**src/rtl/snake_map_render_if.sv**
```systemverilog
// Pixel-stream, map-RAM and colour-output signals of the snake map renderer.
// master = video timing / RAM side, slave = the renderer itself.
interface snake_map_render_if;
    logic        frame_start;
    logic        pix_valid;
    logic [9:0]  pix_x;
    logic [9:0]  pix_y;
    logic        ram_gnt;
    logic [3:0]  ram_rdata;
    logic        ram_rd_en;
    logic [7:0]  ram_addr;
    logic [11:0] rgb;
    logic        rgb_valid;

    modport master (
        output frame_start, pix_valid, pix_x, pix_y, ram_gnt, ram_rdata,
        input  ram_rd_en, ram_addr, rgb, rgb_valid
    );

    modport slave (
        input  frame_start, pix_valid, pix_x, pix_y, ram_gnt, ram_rdata,
        output ram_rd_en, ram_addr, rgb, rgb_valid
    );
endinterface

```
**src/rtl/snake_map_render.sv**
```systemverilog
// Snake map renderer: maps each visible pixel onto a 16x16 cell map window,
// fetches the cell code from a shared map RAM (with a one-entry cache) and
// turns it into a 12-bit colour.  Fixed three-cycle latency, no stalls:
//   S0 pixel register -> S1 read issue (combinational strobe) ->
//   S2 code select (RAM data / cache) -> S3 colour register.
module snake_map_render #(
    parameter int ORG_X      = 192,
    parameter int ORG_Y      = 112,
    parameter int CELL_SHIFT = 4
) (
    input  logic              clk,
    input  logic              rst,
    snake_map_render_if.slave bus
);

    localparam logic [9:0] ORG_X_V    = 10'(ORG_X);
    localparam logic [9:0] ORG_Y_V    = 10'(ORG_Y);
    localparam logic [9:0] WIN_V      = 10'(16 << CELL_SHIFT);
    localparam logic [3:0] CODE_EMPTY = 4'hE;

    // Where S2 gets the cell code from.
    typedef enum logic [1:0] {
        SRC_NONE,
        SRC_RAM,
        SRC_CACHE,
        SRC_EMPTY
    } src_e;

    // Per-pixel state carried from S1 into S2/S3.
    typedef struct packed {
        logic in_win;
        logic wall;
        src_e src;
    } s1_t;

    logic [2:0]  vld_pipe;      // [0]=S0, [1]=S1, [2]=rgb_valid
    logic [9:0]  s0_x, s0_y;

    logic [9:0]  rx, ry;
    logic        in_win;
    logic [3:0]  cell_x, cell_y;
    logic [7:0]  cell_addr;
    logic        wall;
    logic        hit;
    logic        rd_en;

    // The tag half of the cache follows issued reads so a pixel right behind
    // a fetch of the same cell already hits; the code half fills in S2 when
    // the RAM data arrives, which is still before that pixel reaches S2.
    logic        tag_vld;
    logic [7:0]  tag_addr;
    logic [3:0]  code_q;

    s1_t         s1_d, s1_q;
    logic [3:0]  code;
    logic [4:0]  frame_cnt;
    logic [11:0] rgb_d, rgb_q;

    // Valid shift register and S0 pixel capture.
    always_ff @(posedge clk) begin
        if (rst) begin
            vld_pipe <= '0;
            s0_x     <= '0;
            s0_y     <= '0;
        end else begin
            vld_pipe <= {vld_pipe[1:0], bus.pix_valid};
            s0_x     <= bus.pix_x;
            s0_y     <= bus.pix_y;
        end
    end

    // S1: window test, cell address and read decision.
    always_comb begin
        rx        = s0_x - ORG_X_V;
        ry        = s0_y - ORG_Y_V;
        in_win    = (s0_x >= ORG_X_V) && (s0_y >= ORG_Y_V) && (rx < WIN_V) && (ry < WIN_V);
        cell_x    = rx[CELL_SHIFT +: 4];
        // map y grows upward, screen y grows downward
        cell_y    = 4'd15 - ry[CELL_SHIFT +: 4];
        cell_addr = {cell_x, cell_y};
        wall      = (cell_x == 4'd0) || (cell_x == 4'd15) || (cell_y == 4'd0) || (cell_y == 4'd15);
        hit       = tag_vld && (cell_addr == tag_addr);
        rd_en     = !rst && vld_pipe[0] && in_win && bus.ram_gnt && !hit;
    end

    // S1: pick the code source for S2.
    always_comb begin
        s1_d        = '0;
        s1_d.in_win = vld_pipe[0] && in_win;
        s1_d.wall   = wall;
        s1_d.src    = SRC_NONE;
        if (rd_en) begin
            s1_d.src = SRC_RAM;
        end else if (vld_pipe[0] && in_win) begin
            // hit, or no grant: fall back to whatever the cache holds
            s1_d.src = tag_vld ? SRC_CACHE : SRC_EMPTY;
        end
    end

    assign bus.ram_rd_en = rd_en;
    // tag_addr always equals the last issued address, so it doubles as the
    // held address when no read is strobed.
    assign bus.ram_addr  = rst ? 8'h00 : (rd_en ? cell_addr : tag_addr);

    // Cache tag: follows issued reads; frame_start invalidates and wins over
    // a read issued in the same cycle.
    always_ff @(posedge clk) begin
        if (rst) begin
            tag_vld  <= 1'b0;
            tag_addr <= '0;
        end else begin
            if (rd_en) begin
                tag_addr <= cell_addr;
            end
            if (bus.frame_start) begin
                tag_vld <= 1'b0;
            end else if (rd_en) begin
                tag_vld <= 1'b1;
            end
        end
    end

    // Frame counter, free-running 5-bit wrap; bit 4 drives the food blink.
    always_ff @(posedge clk) begin
        if (rst) begin
            frame_cnt <= '0;
        end else if (bus.frame_start) begin
            frame_cnt <= frame_cnt + 5'd1;
        end
    end

    // S1 -> S2 register.
    always_ff @(posedge clk) begin
        if (rst) begin
            s1_q <= '0;
        end else begin
            s1_q <= s1_d;
        end
    end

    // S2: code select.
    always_comb begin
        code = CODE_EMPTY;
        case (s1_q.src)
            SRC_RAM:   code = bus.ram_rdata;
            SRC_CACHE: code = code_q;
            default:   code = CODE_EMPTY;
        endcase
    end

    // S2: cache data fill from the returning read.
    always_ff @(posedge clk) begin
        if (rst) begin
            code_q <= CODE_EMPTY;
        end else if (s1_q.src == SRC_RAM) begin
            code_q <= bus.ram_rdata;
        end
    end

    // S3: colour mapping, walls override the cell code.
    always_comb begin
        rgb_d = 12'h000;
        if (vld_pipe[1] && s1_q.in_win) begin
            if (s1_q.wall) begin
                rgb_d = 12'h888;
            end else if (code <= 4'h3) begin
                rgb_d = 12'h0F0;
            end else if (code <= 4'h7) begin
                rgb_d = 12'h0A0;
            end else if (code <= 4'hD) begin
                rgb_d = 12'h080;
            end else if (code == 4'hF && !frame_cnt[4]) begin
                rgb_d = 12'hF00;
            end
        end
    end

    // S3 colour register.
    always_ff @(posedge clk) begin
        if (rst) begin
            rgb_q <= '0;
        end else begin
            rgb_q <= rgb_d;
        end
    end

    assign bus.rgb       = rgb_q;
    assign bus.rgb_valid = vld_pipe[2];

endmodule

```
**src/flat_wrapper.sv**
```systemverilog
// flat-port wrapper written by rule: the top's interface ports become plain ports
module snake_map_render_flat 
#(
    parameter int ORG_X      = 192,
    parameter int ORG_Y      = 112,
    parameter int CELL_SHIFT = 4
)
  (clk, rst, bus_frame_start, bus_pix_valid, bus_pix_x, bus_pix_y, bus_ram_gnt, bus_ram_rdata, bus_ram_rd_en, bus_ram_addr, bus_rgb, bus_rgb_valid);
  snake_map_render_if bus_i ();
  input  logic clk;
  input  logic rst;
  input wire logic [$bits(bus_i.frame_start)-1:0] bus_frame_start;
  input wire logic [$bits(bus_i.pix_valid)-1:0] bus_pix_valid;
  input wire logic [$bits(bus_i.pix_x)-1:0] bus_pix_x;
  input wire logic [$bits(bus_i.pix_y)-1:0] bus_pix_y;
  input wire logic [$bits(bus_i.ram_gnt)-1:0] bus_ram_gnt;
  input wire logic [$bits(bus_i.ram_rdata)-1:0] bus_ram_rdata;
  output wire logic [$bits(bus_i.ram_rd_en)-1:0] bus_ram_rd_en;
  output wire logic [$bits(bus_i.ram_addr)-1:0] bus_ram_addr;
  output wire logic [$bits(bus_i.rgb)-1:0] bus_rgb;
  output wire logic [$bits(bus_i.rgb_valid)-1:0] bus_rgb_valid;
  assign bus_i.frame_start = bus_frame_start;
  assign bus_i.pix_valid = bus_pix_valid;
  assign bus_i.pix_x = bus_pix_x;
  assign bus_i.pix_y = bus_pix_y;
  assign bus_i.ram_gnt = bus_ram_gnt;
  assign bus_i.ram_rdata = bus_ram_rdata;
  assign bus_ram_rd_en = bus_i.ram_rd_en;
  assign bus_ram_addr = bus_i.ram_addr;
  assign bus_rgb = bus_i.rgb;
  assign bus_rgb_valid = bus_i.rgb_valid;
  snake_map_render #(.ORG_X(ORG_X), .ORG_Y(ORG_Y), .CELL_SHIFT(CELL_SHIFT)) u_core (.clk(clk), .rst(rst), .bus(bus_i));
endmodule
```
**config.mk**
```make
export PLATFORM = ihp-sg13g2
export DESIGN_NAME = snake_map_render_flat
export DESIGN_NICKNAME = d
export VERILOG_FILES = /design/src/rtl/snake_map_render_if.sv /design/src/rtl/snake_map_render.sv /design/src/flat_wrapper.sv
export SDC_FILE = /design/constraint.sdc
export NUM_CORES = 1
export LEC_CHECK = 0
export BUFFER_PORTS_ARGS = -buffer_cell sg13g2_buf_1
export CAP_MARGIN = 40
export CORE_ASPECT_RATIO = 1.25
export CORE_MARGIN = 20
export CORE_UTILIZATION = 55
export CTS_BUF_LIST = sg13g2_buf_8
export DETAILED_ROUTE_END_ITERATION = 8
export PLACE_DENSITY = 0.84
export SYNTH_ARGS = -nofsm -noshare
export SYNTH_HDL_FRONTEND = slang
export SYNTH_SLANG_ARGS = --single-unit
```
**constraint.sdc**
```tcl
create_clock -name clk -period 1.7 [get_ports clk]
set_input_delay 0.255 -clock clk [delete_from_list [all_inputs] [get_ports clk]]
set_output_delay 0.255 -clock clk [all_outputs]
set_load 0.02 [all_outputs]
```
==> out/metrics.cfg <==
[sta]
finalCritPeriodShare_pct=95.8
min_period_ps=1630
setup_viol=0
layout_setup_ws_ps=71.1
fin_tns_setup_ps=0
hold_viol=0
slew_headroom_pct=91.9
tightestPinTransition_ps=202
finalClockSkew_ps=2.45
rsz0062_at_grt=yes
slew_violations=0
fmaxAchievable_ghz=0.614
drv_fanout=0

[drt]
totalWireLength_um=6090
wl_per_cell_um=18.1
vias=1684
via_per_inst=5.00
drt_iter0_drc=68
drc_errors=0
drt_pass1_iterations=4
postRouteAntennaNets=0

[place]
placement.cell_area_um2=4470
place_ws_ps=91.9
port_buffers=39
dpl.hpwl_um=4760
gp_congestion=0.507

[setup_path]
path_cells=xnor2_1, mux2_1, o21ai_1, buf_2, buf_2, nand3_1, nand3b_1, buf_2
endpoint_kind=primary output
path_class=flip-flop to primary output
crit_family=buffers and inverters
critPathBufInv=3
required_ps=1440
max_stage_delay_ps=210
crit_top_cell=buf_2
crit_fanout=6
start_kind=flip-flop
cp.arrival_ps=1370
slowest_stage=dfrbpq_2

[power_and_ir_drop]
seq_power_share_pct=65.5
switching_power_uw=311
clkPwrFrac_pct=29.8
power.leakage_nw=145
powerDensity_nw_per_um2=441
combPwrFrac_pct=4.7
internal_power_mw=1.83
ir_worst_vdd_mv=3.78
swShare_pct=14.5

[synth]
ys_ff_latch=43
netlist_instances=222
ys_warn_count=1
synth.avg_cell_area_um2=17.3
yosysUniqueCellTypes=27
synth_flop_cell=dfrbpq_1
netlist_area_um2=3840
ys_seq_area_share_pct=54.9

[cells_and_area]
post-route-util_pct=71.9
drive_gt1_share_pct=9.79
diodes=0
fillers=309
nets=363
final_area_um2=4850
syn_to_final_growth_pct=26.4

[global_route]
metal3_usage_pct=8.06
grt_remaining_overflow=0
grt_antenna_before_repair=0
grt.total_usage_pct=5.65
metal2_usage_pct=15.3
metal4_usage_pct=0
grt.busiest_layer=Metal2
grt_pass1_wl_um=9240
grt_max_degree=9
grt_pass1_vias=1535

[clock_tree]
numCtsBuffers=9
clk_latency_ps=170
cts_tree=built
hold_buffers=0
root_buffer=buf_8
cts.clk_slew.worst_paths_ps=30
h-tree-depth=3
clock-sinks=43
cts.path.max_buffers=2

[floorplan]
well_tap_count=0
die_h_um=133
pin_count=51
rows=24
start_util_pct=56.9
die_area_um2=15300
fp.coreArea_um2=6750
die_x_um=115

[outcome]
status=finished, final reports clean

[run]
max-cap-violations=0

[worst_hold_path]
hold_class=input pin to flip-flop

what timing repair did:
item                                    in CTS  in global routing
setup buffers                                1                 12
endpoints found under the setup margin       7                  9
pin swaps                                    3                  8
resized for setup                            3                 19
layer usage:
layer   wire, um  vias to the layer above  part of all wire (%)
Metal5         0                        -                     0
Metal4       237                        0                   3.9
Metal3      2470                       36                    41
Metal2      3380                      692                    56
Metal1         -                      956                     -
synthesized netlist by cell type, types with 2 or more instances:
| master | n | area (um2) |
|---|---|---|
| a21oi_1 | 4 | 36.3 |
| a221oi_1 | 4 | 58.1 |
| a22oi_1 | 4 | 43.4 |
| and2_1 | 5 | 45.4 |
| and3_1 | 2 | 25.4 |
| buf_1 | 13 | 94.3 |
| buf_4 | 2 | 29.0 |
| dfrbpq_1 | 43 | 2110 |
| inv_1 | 7 | 38.1 |
| mux2_1 | 3 | 54.4 |
| nand2_1 | 18 | 131 |
| nand2b_1 | 10 | 90.7 |
| nand3_1 | 18 | 163 |
| nand3b_1 | 7 | 88.9 |
| nand4_1 | 7 | 76.2 |
| nor2_1 | 15 | 109 |
| nor2b_1 | 29 | 263 |
| nor3_1 | 3 | 27.2 |
| o21ai_1 | 5 | 45.4 |
| or4_1 | 3 | 43.5 |
| xnor2_1 | 9 | 131 |
| xor2_1 | 6 | 87.1 |
power groups by stage:
stage | sequential [mW] | combinational, mW | clock [mW]
global placement | 1.41 | 0.0908 | 0
floorplan | 1.41 | 0.0685 | 0
finish | 1.40 | 0.100 | 0.638
detailed placement | 1.41 | 0.0931 | 0
CTS | 1.40 | 0.0942 | 0.657
global route | 1.40 | 0.112 | 0.693
worst register-to-register path: cells and delay by family, from the launching register on:
family                    cells  stage delay [ps]
xor gates and xnor gates      1              110
buffers and inverters         3              310
DFF                           1              210
muxes                         1              190
and+or+nand+nor               3              320
cell families after synthesis:
logic type | share of synthesized area (%)
AND/OR/NAND/NOR | 28.7
flip-flops | 54.9
buffers and inverters | 4.21
AO/OA/AOI/OAI | 4.77
XOR/XNOR | 5.67
multiplexers | 1.42
other | 0.378
registers in the layout, indices dropped and copies added (netlist names):
name,count
u_core.vld_pipe,3
u_core.tag_vld,1
u_core.s0_x,6
u_core.s1_q,4
u_core.frame_cnt,5
u_core.bus.rgb,6
u_core.code_q,4
u_core.s0_y,6
u_core.tag_addr,8
final cells by class:
class | instances | area (um2) | area share [%]
tie | 46 | 334 | 6.88
sequential | 43 | 2120 | 43.6
inverter | 7 | 38.1 | 0.785
clock inverter | 5 | 27.2 | 0.561
timing repair buffer | 72 | 566 | 11.7
clock buffer | 9 | 212 | 4.38
multi-input combinational | 155 | 1560 | 32.1
final timing paths:
| path | startpoint | endpoint | slack, ps | cells past startpoint |
|---|---|---|---|---|
| worst max-delay path | u_core.s0_y[7] | bus_ram_addr[7] | 70 | 8 |
| worst max register to register | u_core.s0_x[7] | u_core.tag_addr[0] | 450 | 8 |
| worst min register to register | u_core.vld_pipe[1] | u_core.vld_pipe[2] | 290 | 1 |
| worst min-delay path | bus_pix_x[5] | u_core.s0_x[5] | 230 | 2 |
cells in the final DEF (no fill, tap or decap), types with 10 or more instances in the layout:
master     n
buf_1     56
dfrbpq_1  37
nand2b_1  10
tiehi     43
buf_8     10
inv_1     12
nor2b_1   29
nand2_1   18
buf_2     15
nand3_1   18
nor2_1    15
through the flow:
step / total power, mW / hold WS (ps) / std cells
2_1_floorplan: 1.48 / 255 / 266
6_report: 2.14 / 228 / 337
5_1_grt: 2.21 / 207 / 337
3_3_place_gp: 1.50 / 269 / 310
4_1_cts: 2.15 / 217 / 325
3_5_place_dp: 1.50 / 274 / 310
Note: power is estimated with default switching activity, not from simulation.
